## src/rtl/program_loader.sv

```systemverilog
// Byte-stream program loader: writes bytes into CPU RAM from address 0, logs
// big-endian 32-bit words, pads the final word with zeros, and gates CPU reset.
module program_loader #(
   parameter int unsigned ADDR_W = 8,
   parameter int unsigned DEPTH  = 256
) (
   input  logic              clk,
   input  logic              clr,
   input  logic              start,
   input  logic [7:0]        byte_in,
   input  logic              byte_valid,
   input  logic              byte_last,
   output logic              byte_ready,
   output logic              mem_we,
   output logic [ADDR_W-1:0] mem_addr,
   output logic [7:0]        mem_data,
   output logic [31:0]       word_out,
   output logic              word_valid,
   output logic [ADDR_W:0]   byte_count,
   output logic              cpu_hold,
   output logic              done,
   output logic              overflow
);

   localparam int unsigned CW = ADDR_W + 1;
   localparam logic [ADDR_W-1:0] LAST_ADDR = ADDR_W'(DEPTH - 1);

   typedef enum logic [1:0] {IDLE, LOAD, PAD, DONE} state_t;

   state_t            state, state_nx;
   logic [ADDR_W-1:0] addr, addr_nx, addr_inc;
   logic [23:0]       shift, shift_nx;
   logic              accept;
   logic              ready_nx, we_nx, wv_nx, hold_nx, done_nx, ovf_nx;
   logic [ADDR_W-1:0] maddr_nx;
   logic [7:0]        mdata_nx;
   logic [31:0]       word_nx;
   logic [CW-1:0]     cnt_nx;

   assign accept = byte_valid & byte_ready;
   // The address saturates at the last RAM byte so it can never wrap to 0.
   assign addr_inc = (addr == LAST_ADDR) ? addr : addr + ADDR_W'(1);

   always_ff @(posedge clk or negedge clr) begin
      if (!clr) begin
         state      <= IDLE;
         addr       <= '0;
         shift      <= '0;
         byte_ready <= 1'b0;
         mem_we     <= 1'b0;
         mem_addr   <= '0;
         mem_data   <= '0;
         word_out   <= '0;
         word_valid <= 1'b0;
         byte_count <= '0;
         cpu_hold   <= 1'b1;
         done       <= 1'b0;
         overflow   <= 1'b0;
      end else begin
         state      <= state_nx;
         addr       <= addr_nx;
         shift      <= shift_nx;
         byte_ready <= ready_nx;
         mem_we     <= we_nx;
         mem_addr   <= maddr_nx;
         mem_data   <= mdata_nx;
         word_out   <= word_nx;
         word_valid <= wv_nx;
         byte_count <= cnt_nx;
         cpu_hold   <= hold_nx;
         done       <= done_nx;
         overflow   <= ovf_nx;
      end
   end

   always_comb begin
      state_nx = state;
      addr_nx  = addr;
      shift_nx = shift;
      we_nx    = 1'b0;
      maddr_nx = mem_addr;
      mdata_nx = mem_data;
      word_nx  = word_out;
      wv_nx    = 1'b0;
      cnt_nx   = byte_count;
      ovf_nx   = overflow;

      case (state)
         IDLE, DONE: begin
            if (start) begin
               state_nx = LOAD;
               addr_nx  = '0;
               cnt_nx   = '0;
               ovf_nx   = 1'b0;
            end
         end
         LOAD: begin
            if (accept) begin
               we_nx    = 1'b1;
               maddr_nx = addr;
               mdata_nx = byte_in;
               cnt_nx   = byte_count + CW'(1);
               shift_nx = {shift[15:0], byte_in};
               addr_nx  = addr_inc;
               if (addr[1:0] == 2'd3) begin
                  wv_nx   = 1'b1;
                  word_nx = {shift, byte_in};
               end
               if (byte_last) begin
                  state_nx = (addr[1:0] == 2'd3) ? DONE : PAD;
               end else if (addr == LAST_ADDR) begin
                  ovf_nx   = 1'b1;
                  state_nx = DONE;
               end
            end
         end
         PAD: begin
            // Zero-fill the tail of the last word, one byte per cycle.
            we_nx    = 1'b1;
            maddr_nx = addr;
            mdata_nx = 8'h00;
            cnt_nx   = byte_count + CW'(1);
            shift_nx = {shift[15:0], 8'h00};
            addr_nx  = addr_inc;
            if (addr[1:0] == 2'd3) begin
               wv_nx    = 1'b1;
               word_nx  = {shift, 8'h00};
               state_nx = DONE;
            end
         end
         default: state_nx = IDLE;
      endcase

      ready_nx = (state_nx == LOAD);
      done_nx  = (state_nx == DONE);
      hold_nx  = (state_nx != DONE);
   end

endmodule
```

## config.mk

```make
export PLATFORM = ihp-sg13g2
export DESIGN_NAME = program_loader
export DESIGN_NICKNAME = d
export VERILOG_FILES = /design/src/rtl/program_loader.sv
export SDC_FILE = /design/constraint.sdc
export NUM_CORES = 1
export LEC_CHECK = 0
export ABC_CLOCK_PERIOD_IN_PS = 1570
export BUFFER_PORTS_ARGS = -buffer_cell sg13g2_buf_2
export CAP_MARGIN = 20
export CORE_MARGIN = 24
export CORE_UTILIZATION = 55
export DETAILED_ROUTE_END_ITERATION = 8
export HOLD_SLACK_MARGIN = 0.1
export PLACE_DENSITY_LB_ADDON = 0.08
export SYNTH_ARGS = -nofsm -noshare
export SYNTH_HDL_FRONTEND = slang
export SYNTH_SLANG_ARGS = --single-unit
```

## constraint.sdc

```tcl
create_clock -name clk -period 1.57 [get_ports clk]
set_clock_uncertainty 0.15 [all_clocks]
set_input_delay 0.314 -clock clk [delete_from_list [all_inputs] [get_ports clk]]
set_output_delay 0.314 -clock clk [all_outputs]
set_load 0.01 [all_outputs]
```

[Yosys cells after proc, flatten, opt, wreduce, memory -nomap -nowiden]
Cells that the tools add are included.
Storage, ports and cells
  bits in registers: 97
  bits of input ports: 13
  output and inout bits: 63
Operators by class
  $add $sub $neg: 2
  eq/ne operators: 14
  multiplexer cells: 34
  bitwise gates (word level): 1
  reduce and logical (&&, ||, !) cells: 8
Operators with widths (number)
  two-way mux 32 bit: 3
  one-hot mux 32 bit (2 select lines): 1
  one-hot mux 24 bit (2 select lines): 1
  two-way mux 8 bit: 5
  one-hot mux 8 bit (2 select lines): 2
  one-hot mux 9 bit (3 select lines): 1
  two-way mux 24 bit: 1
  one-hot mux 8 bit (3 select lines): 1
  two-way mux 9 bit: 2
  != test 2 bit (second input constant): 7
  two-way mux 2 bit: 5
  adder 9 x 1 -> 9 bit (second input constant): 1
  adder 8 x 1 -> 8 bit (second input constant): 1
  equality test 2 bit (second input constant): 4
  equality test 8 bit (second input constant): 1
  two-way mux 1 bit: 8
  one-hot mux 1 bit (2 select lines): 3
  one-hot mux 2 bit (3 select lines): 1
  AND reduction 5 bit: 1
  equality test 2 x 1 -> 1 bit (second input constant): 2
  AND reduction 2 bit: 2
  AND reduction 4 bit: 1
  nonzero test 2 bit: 2
  logical NOT 2 bit: 1
  2 further kinds: 2

[Logic depth before layout (Yosys ltp)]
Gate-level depths: netlist (run 1).
  word-level depth: 6
  mapped depth: 8

[Worst setup path after synthesis (run 1)]
OpenSTA, ideal clock, no wires.
  path type: input-to-reg
  start point: input port byte_valid
  end point: register word_out[10]
  arrival time: 1.019 ns
  data required time: 1.298 ns
  slack: 0.279 ns
  cell stages on the path: 6
  buffers on the path: 2
  cell sequence: and2_1 > a21oi_2 > buf_8 > nor2_2 > buf_8 > mux2_1
On the way
  longest elaborated chain between the ends: 3
RTL lines
  start: declaration: line 11  | input logic byte_valid,
  AND 1 bit: line 40  | assign accept = byte_valid & byte_ready;
  != test 2 bit (no source line)
  AND reduction 4 bit (no source line)
  end signal: assignment: line 67  | word_out <= word_nx;
  end: declaration: line 17  | output logic [31:0] word_out,
Every way passes these cells.
A chain may end at the register's enable or synchronous reset.

[Final worst setup path (run 1)]
  start point: register state[1]
  end point: register addr[1]
On the way
  longest elaborated chain between the ends: 4
RTL lines
  start: declaration: line 30  | state_t state, state_nx;
  start signal: assignment: line 60  | state <= state_nx;
  equality test 2 bit or logical NOT 2 bit (tied branches): line 88  | case (state)
  OR reduction 2 bit: line 88
  != test 2 bit (no source line)
  AND reduction 2 bit (no source line)
  end signal: assignment: line 61  | addr <= addr_nx;
  end: declaration: line 31  | logic [ADDR_W-1:0] addr, addr_nx, addr_inc;
Several ways; a longest one is shown, not always the timed one.

==> results, run 1 <==
- Summing the areas of all compound-gate instances in the mapped netlist gives 5.11% of the synthesized area.
- The overall die area is roughly 26000 µm².
- The kind of capture point of the worst setup path is a flop.
- The wire length of the first global-routing pass is 18.8 mm.
- The multi-input combinational cells in the finished layout cover a total of 2190 µm².
- The xor/xnor cell area share of the yosys netlist is 0%.
- The final hold slack is between 100 and 150 ps.
- The multiplexer fraction of the synthesized cell area is 14.4%.
- The number of buffers added on ports is 75.
- Entering global routing, the biggest net connects 17 pins.
- Dividing the synthesized area by the synthesized cell count gives 21.3 µm².
- Combinational logic burns a little under a quarter of the power.
- The final wirelength is 12.0 mm.
- Grouping stages by cell kind, the critical path spends the most delay in simple AND/OR/NAND/NOR gates.
- In the final design database the tool counted around 460 nets.
- The number of H-tree levels is 4.
- The number of placed instances, taps included, is 420.
- The basic-gate share of the synthesized area counting and, or, nand and nor cells is roughly 12%.
- The core region is 12300 µm².
- The max-fanout violation count is 1.
- The flow ran to the end, but the final reports show violations.
- The critical path launch point type is a flop.
- Clock latency on the worst-skew pair, taken at its later pin, is 340 ps.
- Together, buffers and inverters on the worst path number 2.
- The startpoint identified for the worst register-to-register timing path is state[1].
- The vertical extent of the die is 160 µm.
- The tightest min-delay check is of the flop to flop type.
- The cell area after technology mapping is 6950 µm².
- The signal on the critical path passes through buf_1, nand2_1, and3_2, buf_1, nor4_1, mux2_1.
- The static power due to leakage is ~300 nW.
- Clock tree synthesis found a total of 89 sinks.
- Using the TritonRoute via totals, the vias-per-cell ratio works out to 5.74.
- Clock-pin slew was measured on the worst setup and hold paths at 40 ps.
- The longest clock path from root to sink contains 2 buffers.
- The tightest slew margin relative to the limit is slightly below 90%.
- In this run, the number of DRC markers left after iteration 0 of detailed routing was a little under 200.
- The part of the total power dissipated in the clock network is between 10% and 20%.
- The number of distinct library cells after synthesis is 29.
- The Metal3 wire length is 5.46 mm.
- The die outline width is 160 µm.
- The reported net switching power is approximately 0.0017 W.
- The congestion estimate from routability-driven global placement came to 0.505.
- Setup repair after global routing left no endpoint under its margin.
- The Yosys warning count is 1.
- The maximum fanout encountered on the critical timing path is 8.
- For this run, the register share of the synthesized area comes to between 60% and 70%.
- The number of setup violations in the final report is 0.
- The tool flagged a number of max-cap violations equal to 0.
- The total number of placement rows is 29.
- The final reports fail on max-fanout violations.
- By area, the combinational part of the netlist is dominated by multiplexers.
- The number of storage elements in the synthesis netlist is 89.
- The overall fraction of global-route tracks in use is roughly 6.5%.
- The worst IR drop on VDD is about 11 mV.
- The flow inserted 0 tap cells.
- The residual antenna-violating net count after detailed routing is 0.
- The Metal4 wire length is approximately 100 µm.
- The arrival time at the worst endpoint is 1450 ps.
- The total count of hold-check failures in the final report is 0.
- The critical path is of the flop to flop type.
- The count of TritonRoute iterations in the first routing pass is 4.
- Once layout is complete, the cells apart from fillers number 454.
- The sum of overflow across all layers after global routing is 0.
- Among all stages on the critical path, the largest delay is contributed by dfrbpq_1.
- The final routed wire length divided by cell count is 26.5 µm.
- The peak clock frequency supported by timing is 727 MHz.
- Detailed routing inserted a total of around 2600 vias.
- In the synthesized netlist, the number of instances is 326.
- The shortest clock period the worst path allows after layout is 1370 ps.
- The aggregate negative setup slack is 0 ps.
- The critical path data required time is ~1600 ps.
- The most critical setup path has its startpoint at state[1].
- When the netlist entered floorplanning its net count stood at 339.
- The initial utilization of the core area, before any placement, comes to 56.5%.
- 0 antenna diodes ended up in the layout.
- Once detailed placement completed, the half-perimeter wirelength came to 9.46 mm.
- The clock tree from TritonCTS is built.
- The part of the total power dissipated in sequential elements is 59.4%.
- The transition at the pin with the smallest max-transition slack is 297 ps.
- The largest single stage delay on the critical path is 250 ps.
- Of the total power, the share spent switching nets is 22.6%.
- The startpoint of the most critical hold path is mem_addr[5].
- The count of pins on the block boundary is 76.
- Buffers inserted during clock tree synthesis total 17.
- The remaining design rule violation count is 0.
- Cells with a size suffix above 1 make up 23.6% of the layout.
- The signed area change from the synthesized netlist to the final layout is 19.7%.
- The initial antenna violation count is 0.
- The buffer count from post-CTS setup fixing is 0.
- The final cycle utilization of the critical path is 87.6%.
- The clock tree root buffer cell is buf_4.
- The internal portion of the total power is approximately 0.006 W.
- The Metal2 wire length is 6.45 mm.
- In this run the power density over the cells is 919 nW/µm².
- Among the stages of the critical path, the cell type that occurs most often is buf_1.
- The number of global-route vias before repair is roughly 2800.
- Counting the fill cells in the layout gives approximately 590.
- The max-slew violation count is 0.
- The sequential cells in the finished layout cover a total of 4360 µm².
[routing by layer]
layer	track usage [%]	part of all wire [%]	vias to the layer above
Metal1	-	-	1422
Metal3	10.5	45	19
Metal2	16.0	54	1163
Metal5	0	0	-
Metal4	0.122	0.85	0
[through the flow]
step,util (%),worst slack [ps],power [W],instance area (µm²)
3_3_place_gp,62.7,101,0.00633,7720
3_5_place_dp,62.7,72.5,0.00639,7730
6_report,67.6,195,0.00765,8320
2_1_floorplan,-,279,0.00566,6950
4_1_cts,67.6,213,0.00775,8320
5_1_grt,67.6,69.3,0.00805,8320
[cell type report]
cell class                      count  area share, %
Sequential cell                    89           52.4
Clock buffer                       17           4.71
Multi-Input combinational cell    187           26.3
Timing Repair Buffer              126           14.3
Clock inverter                      7          0.458
Inverter                           28           1.83
[synthesized netlist by cell type]
library cell | n | area, µm²
o21ai_1 | 25 | 227
dfrbpq_1 | 89 | 4360
nand2b_1 | 2 | 18.1
and2_1 | 10 | 90.7
buf_1 | 14 | 102
and4_1 | 1 | 14.5
nor3_2 | 1 | 16.3
a21o_1 | 1 | 12.7
buf_4 | 1 | 14.5
nor2b_2 | 1 | 12.7
nand3b_1 | 2 | 25.4
inv_1 | 28 | 152
and3_2 | 1 | 12.7
nand2_1 | 28 | 203
nor2_2 | 1 | 10.9
nor2b_1 | 3 | 27.2
mux2_1 | 55 | 998
buf_8 | 5 | 118
a21oi_1 | 8 | 72.6
or2_1 | 1 | 9.07
buf_2 | 2 | 18.1
nor4_1 | 3 | 32.7
nand4_1 | 8 | 87.1
nand3_1 | 5 | 45.4
a221oi_1 | 2 | 29.0
and3_1 | 1 | 12.7
nor3_1 | 11 | 99.8
a21oi_2 | 1 | 14.5
nor2_1 | 16 | 116
[layout by cell type (no fill, tap or decap)]
master         synthesis  final
dfrbpq_1              89     89
o21ai_1               25     25
dlygate4sd3_1          0     10
buf_4                  1      1
inv_1                 28     35
a21oi_2                1      1
nor3_1                11     11
nand3b_1               2      2
a221oi_1               2      2
buf_2                  2     83
nor3_2                 1      1
mux2_1                55     55
nor4_1                 3      3
nand2_1               28     28
a21o_1                 1      1
nor2b_1                3      3
nand2b_1               2      2
buf_1                 14     31
nor2b_2                1      1
and3_2                 1      1
and2_1                10     10
or2_1                  1      1
nor2_1                16     16
buf_8                  5     18
and4_1                 1      1
nand4_1                8      8
nor2_2                 1      1
nand3_1                5      5
and3_1                 1      1
a21oi_1                8      8
[worst register-to-register path, delay by kind of cell, from the launching register on]
family	cells	stage delay (ps)
flops	1	250
mux	1	200
buf+inv	2	250
simple gates	3	420
[power by group through the flow]
stage / combinational, W / sequential (W) / clock [W]
after floorplan: 0.00109 / 0.00457 / 0
after global placement: 0.00176 / 0.00457 / 0
after detailed placement: 0.00180 / 0.00459 / 0
after CTS: 0.00182 / 0.00456 / 0.00136
after global routing: 0.00197 / 0.00463 / 0.00145
final: 0.00177 / 0.00454 / 0.00133
[cells by family (layout without fill, tap and decap cells)]
family,Yosys count,after routing
AND/OR/NAND/NOR,95,95
buffers and inverters,50,178
AO/OA/AOI/OAI,37,37
multiplexers,55,55
flip-flops,89,89
[timing repair]
action	in CTS	in global routing
hold endpoints to repair	17	0
hold buffers	10	0
gates resized for setup	0	0
[path summary, 6_finish.rpt]
path,to,slack [ps],cells after the start
hold / removal,mem_addr[5],130,2
setup / recovery,addr[1],200,6
max in group asynchronous,mem_data[3],320,5
setup reg to reg,addr[1],200,6
hold reg to reg,mem_addr[5],130,2
min in group asynchronous,shift[18],450,2
[flip-flops by register name (all words and copies together) (netlist names)]
register,flops
addr,8
mem_data,7
word_valid,1
mem_addr,8
overflow,1
done,1
byte_count,9
word_out,32
cpu_hold,1
byte_ready,1
shift,17
state,2
mem_we,1
Note: power is estimated with default switching activity, not from simulation.
==> inputs of run 2 (changes only) <==
ABC_AREA = 1   (was default)
==> run 2 against run 1 <==
Effect of this change:
- the run still ends with max-fanout violations unresolved
- fmax is 3.0% lower
- clock power hardly changed
- register-to-register slack worse by 40 ps
- area after synthesis is 1.4% lower
- wire length is 4.3% higher
- synthesized cell count is 17% higher
- final cell count is 14% higher
- largest power group unchanged
- highest routed layer unchanged
==> results, run 2 <==
- The final RePlAce weighted congestion is 0.502 (-0.61%).
- The flow ran to the end, but the final reports show violations.
- The aggregate negative setup slack was 0 ps (unchanged).
- The synthesized netlist cell count came to 383 (+17%).
- The flip-flop count of the largest register, all copies and words added came to 32 (unchanged).
- The library cell used most frequently in the layout, excluding fill and tap cells, is dfrbpq_1.
- The count of pins on the block boundary was 76 (unchanged).
- The internal power consumption is 0.00585 W (-1.2%).
- The setup slack of the critical path after layout came to 152 ps (-43.2 ps).
- Traced cell by cell, the critical path runs through inv_4, nor2_2, nand3_1, nand2_2, inv_4, nor2_2, buf_4, buf_1, nor2_1, a21oi_1.
- The count of vias placed by the detailed router is 2921 (+12%).
- The count of TritonRoute iterations in the first routing pass was 4 (unchanged).
- The final design area excluding fillers is 8210 µm² (-1.3%).
- The reported net switching power came to 0.00196 W (+13%).
- The startpoint of the most critical hold path is overflow.
- The effective utilization at floorplan came to 58.2% (+1.7 points).
- The number of distinct library cells after synthesis came to 25 (-14%).
- The critical path data required time is 1620 ps (-20 ps).
- The later-pin clock latency in the skew report came to 330 ps (about the same).
- The kind of capture point of the worst setup path is a flop.
- The number of max-cap violations is 0 (unchanged).
- The combinational share of power is 23.9% (+0.7 points).
- The arrival time at the worst endpoint is 1470 ps (+20 ps).
- The sum of overflow across all layers after global routing came to 0 (unchanged).
- The kind of cell with the highest combined delay along the critical path is simple AND/OR/NAND/NOR gates.
- The transition at the pin with the smallest max-transition slack is 249 ps (-47.8 ps).
- The max-fanout violation count is 1 (unchanged).
- The clock tree root buffer cell is buf_4.
- The remaining design rule violation count came to 0 (unchanged).
- The clock buffer count from CTS is 17 (unchanged).
- The residual antenna-violating net count after detailed routing is 0 (unchanged).
- The path category of the worst min-delay check is flop to flop.
- The post-place instance area is 7620 µm² (-1.4%).
- The initial antenna violation count came to 0 (unchanged).
- The number of H-tree levels is 4 (unchanged).
- The overall die area came to 25500 µm² (-0.95%).
- The vias per cell is 5.66 (-1.3%).
- The max-slew violation count is 0 (unchanged).
- The number of setup violations in the final report is 0 (unchanged).
- The part of the total power dissipated in sequential elements was 59.2% (-0.2 points).
- The worst IR drop on VDD was 13.9 mV (+29%).
- In the final layout, the registers with the most flip-flops are word_out: 32 flops, shift: 17 flops, byte_count: 9 flops.
- The endpoint of the worst register-to-register path is word_out[30].
- The tightest slew margin relative to the limit is 90.1% (+1.9 points).
- The top cell type by total area after synthesis is dfrbpq_1.
- The maximum single-stage delay on the critical path is 240 ps (about the same).
- The tap cell count is 0 (unchanged).
- The shortest clock period the worst path allows after layout is 1420 ps (+43.2 ps).
- The final cycle utilization of the critical path is 90.3% (+2.8 points).
- The number of instances on the worst hold path is 2 (unchanged).
- The largest register by flop count is word_out.
- The cell area after technology mapping is 6860 µm² (-1.4%).
- The Yosys warning count is 1 (unchanged).
- The most instantiated flip-flop cell in the synthesis netlist is dfrbpq_1.
- The core area is 11800 µm² (-4.3%).
- The type of the worst setup path is flop to flop.
- The slowest stage of the critical path belongs to the cell dfrbpq_1.
- The part of the total power dissipated in the clock network is 17.0% (-0.4 points).
- The clock transition at the registers of the reported paths was 40 ps (about the same).
- Yosys instantiated no cell more often than dfrbpq_1.
- The overall fraction of global-route tracks in use is 6.88% (+0.36 points).
- The number of global-route vias before repair came to 3018 (+6.9%).
- The fraction of power spent switching nets is 25.1% (+2.5 points).
- The total number of placement rows is 28 (-3.4%).
- The post-placement setup slack came to 78.0 ps (+5.44 ps).
- The clock net sink count is 89 (unchanged).
- The pin count of the biggest net entering global routing is 17 (unchanged).
- The vertical extent of the die is 160 µm (-0.48%).
- The startpoint of the most critical register-to-register path is state[0].
- The number of cells traversed by the worst register-to-register path came to 10 (+4).
- Yosys attributes the largest share of cell area to dfrbpq_1 (64%), a21oi_1 (5.6%), nand2_1 (5.5%), o21ai_1 (4.5%), nor2_1 (4.3%).
- The critical path launch point type is a flop.
- The number of storage elements in the synthesis netlist is 89 (unchanged).
- The wire length of the first global-routing pass came to 20.1 mm (+6.4%).
- The share of the yosys chip area belonging to registers is 63.6% (+0.86 points).
- The share of post-route cells with drive strength above 1 is 22.7% (-0.89 points).
- The final routed wire length divided by cell count is 24.3 µm (-8.2%).
- The placed wire-length estimate is 9.87 mm (+4.3%).
- The most critical setup path has its startpoint at state[0].
- The mean post-synth cell area is 17.9 µm² (-16%).
- The final wirelength is 12.5 mm (+4.3%).
- By count the netlist is led by dfrbpq_1 (89), nand2_1 (52), inv_1 (49).
- TritonCTS built the clock tree.
- The proportion of netlist area held by the largest area contributor is 63.6% (+0.86 points).
- The static power due to leakage came to 281 nW (-7.4%).
- The signed area change from the synthesized netlist to the final layout is 19.7% (about the same).
- Setup repair after global routing left no endpoint under its margin.
- The initial DRC count came to 102 (-47%).
- The peak clock frequency supported by timing is 705 MHz (-3.0%).
- The number of buffers added on ports was 75 (unchanged).
- The antenna diode count is 0 (unchanged).
- The total count of hold-check failures in the final report was 0 (unchanged).
- The maximum fanout encountered on the critical timing path is 8 (unchanged).
- The count of buffer and inverter cells on the critical path is 4 (+2).
- The synthesized netlist net count is 396 (+17%).
- The die outline width was 160 µm (-0.48%).
- The top cell types in the final layout, fill and taps aside, are dfrbpq_1 (89), buf_2 (81), inv_1 (56).
- The final reports fail on max-fanout violations.
- The path with the worst hold slack has its endpoint at overflow.
- The total power divided by cell area came to 950 nW/µm² (+3.4%).
- The clock tree buffer depth was 2 (unchanged).
- The number of nets in the final layout is 524 (+13%).
- The minimum setup slack among reg-to-reg paths is 150 ps (-40 ps).
run 2: cell count changes after synthesis, moves of 10 or more:
cell,before,now
nor2_1,16,41
and2_1,10,0
mux2_1,55,2
a21oi_1,8,42
nand2_1,28,52
inv_1,28,49
run 2: repair_timing:
item,CTS,global route
endpoints found under the hold margin,18,0
gates resized for setup,0,1
setup buffers,0,2
endpoints found under the setup margin,0,24
hold buffers,9,0
run 2: logic make-up (layout without fill, tap and decap cells):
logic type,count (synthesis),in the layout,share of synthesized area (%)
AND/OR/NAND/NOR,132,132,15.6
flip-flops,89,89,63.6
AO/OA/AOI/OAI,79,79,10.6
buffers and inverters,76,209,8.62
XOR/XNOR,5,5,1.06
multiplexers,2,2,0.529
run 2: area by class of cell:
cell class	count	area (µm²)
inverter	54	314
multi-input combinational	218	1910
timing repair buffer	131	1200
clock buffer	17	392
clock inverter	7	38.1
fill	537	3570
sequential	89	4360
run 2: how the worst max path moves through the flow:
stage	end	depth (start not counted)
2_1_floorplan	word_out[27]	11
3_3_place_gp	mem_addr[6]	7
3_5_place_dp	word_out[11]	9
4_1_cts	mem_addr[3]	8
5_1_grt	word_out[30]	10
6_report	word_out[30]	10
run 2: per-stage QoR:
stage          hold slack [ps]  total power (W)  cells  util [%]
2_1_floorplan              118          0.00564    383         -
5_1_grt                    156          0.00825    516      69.7
4_1_cts                    134          0.00788    514      69.5
3_3_place_gp               122          0.00648    481      64.6
3_5_place_dp               124          0.00653    481      64.6
6_report                   134          0.00780    516      69.7
run 2: power by group through the flow:
| stage | sequential [W] | clock (W) | combinational [W] |
|---|---|---|---|
| floorplan | 0.00467 | 0 | 0.000968 |
| global placement | 0.00465 | 0 | 0.00184 |
| detailed placement | 0.00466 | 0 | 0.00188 |
| CTS | 0.00463 | 0.00135 | 0.00190 |
| global route | 0.00469 | 0.00144 | 0.00211 |
| finish | 0.00462 | 0.00132 | 0.00186 |
run 2: worst min-delay path: stages (launching register included):
cell and delay [ps]:
dfrbpq_1 180, a21oi_1 40, nor2_1 30
run 2: layer usage:
layer	vias up	track usage [%]	share of wire (%)	routed length, µm
Metal5	-	0	0	0
Metal2	1309	16.9	52	6560
Metal4	0	0	2.4	305
Metal1	1555	-	-	-
Metal3	57	11.3	45	5670
==> inputs of run 3 (changes only) <==
PLACE_DENSITY = 0.85   (was default)
PLACE_DENSITY_LB_ADDON = default   (was 0.08)
==> run 3 against run 2 <==
Effect of this change:
- the run still ends with max-fanout violations unresolved
- clock power about the same
- wire length up 1.6%
- highest routed layer is now Metal5
- non-clock buffer count is 7 lower
- global-route usage rose by 0.077 points
- utilization decreased by 0.38 points
- worst setup slack gained 24 ps
- sequential share of layout area increased by 0.29 points
- first-iteration DRC count is 35% higher
- die area is the same
- count of clock-buffer cells in the layout is the same
==> results, run 3 (synthesis results as in run 2) <==
- The flow ran to the end, but the final reports show violations.
- The checks that failed: max-fanout violations.
- The commonest non-fill, non-tap cell in the layout is dfrbpq_1.
- The overall die area is 25500 µm² (unchanged).
- The startpoint of the most critical hold path is overflow.
- The worst register-to-register path ends at addr[5].
- The total count of hold-check failures in the final report came to 0 (unchanged).
- The pin count of the biggest net entering global routing is 17 (unchanged).
- The antenna diode count is 0 (unchanged).
- The sum of overflow across all layers after global routing was 0 (unchanged).
- The clock net sink count is 89 (unchanged).
- The number of filler cells placed in the layout is 550 (+2.4%).
- The overall fraction of global-route tracks in use is 6.96% (+0.077 points).
- The total number of placement rows is 28 (unchanged).
- The max-slew violation count is 0 (unchanged).
- The count of pins on the block boundary came to 76 (unchanged).
- The initial DRC count is 138 (+35%).
- The final hold slack is 135 ps (+1.09 ps).
- The static power due to leakage came to 279 nW (-0.93%).
- The path category of the worst min-delay check is flop to flop.
- The core area came to 11800 µm² (unchanged).
- The largest registers in the layout are word_out: 32 flops, shift: 17 flops, byte_count: 9 flops.
- The start point of the critical path is addr[1].
- The flip-flop count of the largest register, all copies and words added was 32 (unchanged).
- The die outline width came to 160 µm (unchanged).
- The share of post-route cells with drive strength above 1 is 22.6% (-0.081 points).
- The number of cells traversed by the worst register-to-register path is 7 (-3).
- The tree is rooted in a buf_4.
- The tightest slew margin relative to the limit is 90.7% (+0.66 points).
- The remaining design rule violation count is 0 (unchanged).
- The tap cell count is 0 (unchanged).
- The count of TritonRoute iterations in the first routing pass is 4 (unchanged).
- The worst IR drop on VDD is 17.5 mV (+26%).
- The final wirelength was 12.7 mm (+1.6%).
- The critical path in this run is classified as flop to flop.
- Relative to the synthesized area, the layout overhead comes to 19.1%.
- The clock tree from TritonCTS is built.
- The Metal2 wire length is 6.81 mm (+3.8%).
- The wire length of the first global-routing pass is 20.1 mm (+0.39%).
- Following the worst setup path forward leads to its endpoint at addr[5].
- The minimum setup slack among reg-to-reg paths is 180 ps (+20 ps).
- The quantity of gates resized following cts is 0 (unchanged).
- The peak clock frequency supported by timing came to 717 MHz (+1.7%).
- The vertical extent of the die came to 160 µm (unchanged).
- The effective utilization at floorplan is 58.2% (unchanged).
- The number of buffers added on ports is 75 (unchanged).
- Setup repair after global routing left no endpoint under its margin.
- The critical path data required time is 1630 ps (about the same).
- The clock buffer count from CTS is 17 (unchanged).
- The number of global-route vias before repair was 3025 (+0.23%).
- The max-fanout violation count came to 1 (unchanged).
- The top cell types in the final layout, fill and taps aside, are dfrbpq_1 (89), buf_2 (79), inv_1 (56).
- The maximum fanout encountered on the critical timing path was 5 (-3).
- The residual antenna-violating net count after detailed routing is 0 (unchanged).
- The transition at the pin with the smallest max-transition slack was 232 ps (-16.4 ps).
- The number of nets in the final layout is 517 (-1.3%).
- The clock transition at the registers of the reported paths is 40 ps (about the same).
- The startpoint of the most critical register-to-register path is addr[1].
- The number of setup violations in the final report is 0 (unchanged).
- The vias per cell is 5.77 (+2.0%).
- The final routed wire length divided by cell count is 25.0 µm (+3.0%).
- The number of max-cap violations is 0 (unchanged).
- The Metal4 wire length is 199 µm (-35%).
- The kind of capture point of the worst setup path is a flop.
- The shortest clock period the worst path allows after layout came to 1390 ps (-23.8 ps).
- Counting flops per register, the top entry is word_out.
- The arrival time at the worst endpoint came to 1460 ps (about the same).
- The count of vias placed by the detailed router was 2938 (+0.58%).
- The Metal3 wire length is 5.72 mm (+0.88%).
- The critical path launch point type is a flop.
- The number of H-tree levels is 4 (unchanged).
- The aggregate negative setup slack is 0 ps (unchanged).
- The later-pin clock latency in the skew report is 330 ps (about the same).
- The clock tree buffer depth was 2 (unchanged).
- The initial antenna violation count is 0 (unchanged).
- The total power divided by cell area is 954 nW/µm² (+0.36%).
- The final RePlAce weighted congestion is 0.532 (+5.9%).
- The final cycle utilization of the critical path is 88.8% (-1.5 points).
- The placed wire-length estimate is 10.0 mm (+1.3%).
[run 3: cell types whose count changed in the layout (fill, tap and decap cells not counted)]
| cell | previous run | this run |
|---|---|---|
| buf_1 | 38 | 33 |
| buf_2 | 81 | 79 |
| buf_4 | 4 | 3 |
| buf_8 | 16 | 17 |
[run 3: worst min path at each step]
stage | to | slack [ps] | cells past startpoint
floorplan | shift[16] | 120 | 2
global placement | shift[21] | 120 | 2
detailed placement | overflow | 130 | 2
CTS | overflow | 140 | 2
global route | state[0] | 150 | 4
finish | overflow | 130 | 2
[run 3: repair_timing]
action,in CTS,in global routing
setup buffers,0,1
hold endpoints to repair,18,0
setup endpoints to repair,0,2
hold buffers,9,0
[run 3: area by class of cell]
cell class / instances / area [µm²] / share of cell area, %
clock buffer: 17 / 392 / 4.80
clock inverter: 7 / 38.1 / 0.467
inverter: 54 / 314 / 3.84
multi-input combinational: 218 / 1910 / 23.4
sequential: 89 / 4360 / 53.4
timing repair buffer: 124 / 1160 / 14.2
[run 3: through the flow]
| step | total power, W | util, % | setup WS, ps | instance area [µm²] | instances |
|---|---|---|---|---|---|
| after CTS | 0.00786 | 69.2 | 119 | 8150 | 508 |
| after floorplan | 0.00564 | - | 340 | 6860 | 383 |
| after global routing | 0.00823 | 69.3 | 53.3 | 8170 | 509 |
| after detailed placement | 0.00651 | 64.3 | 151 | 7580 | 475 |
| final | 0.00779 | 69.3 | 176 | 8170 | 509 |
| after global placement | 0.00642 | 64.3 | 209 | 7580 | 475 |
[run 3: worst max-delay path, cell delays in order, from the launching register on]
cell,delay [ps]
dfrbpq_1,240
nand3_1,220
nor3_2,170
nand4_1,150
buf_4,110
buf_1,110
nand4_1,70
nand2_1,70
[run 3: power breakdown]
group          internal (W)  switching [W]  total (W)
Sequential          0.00430       0.000318    0.00462
Combinational      0.000748        0.00110    0.00185
Clock              0.000781       0.000544    0.00133
[run 3: routing by layer]
layer,share of wire [%],vias up,GRT usage [%]
Metal1,-,1540,-
Metal2,53,1331,17.3
Metal3,45,65,11.2
Metal4,1.6,2,0
Metal5,0.031,-,0
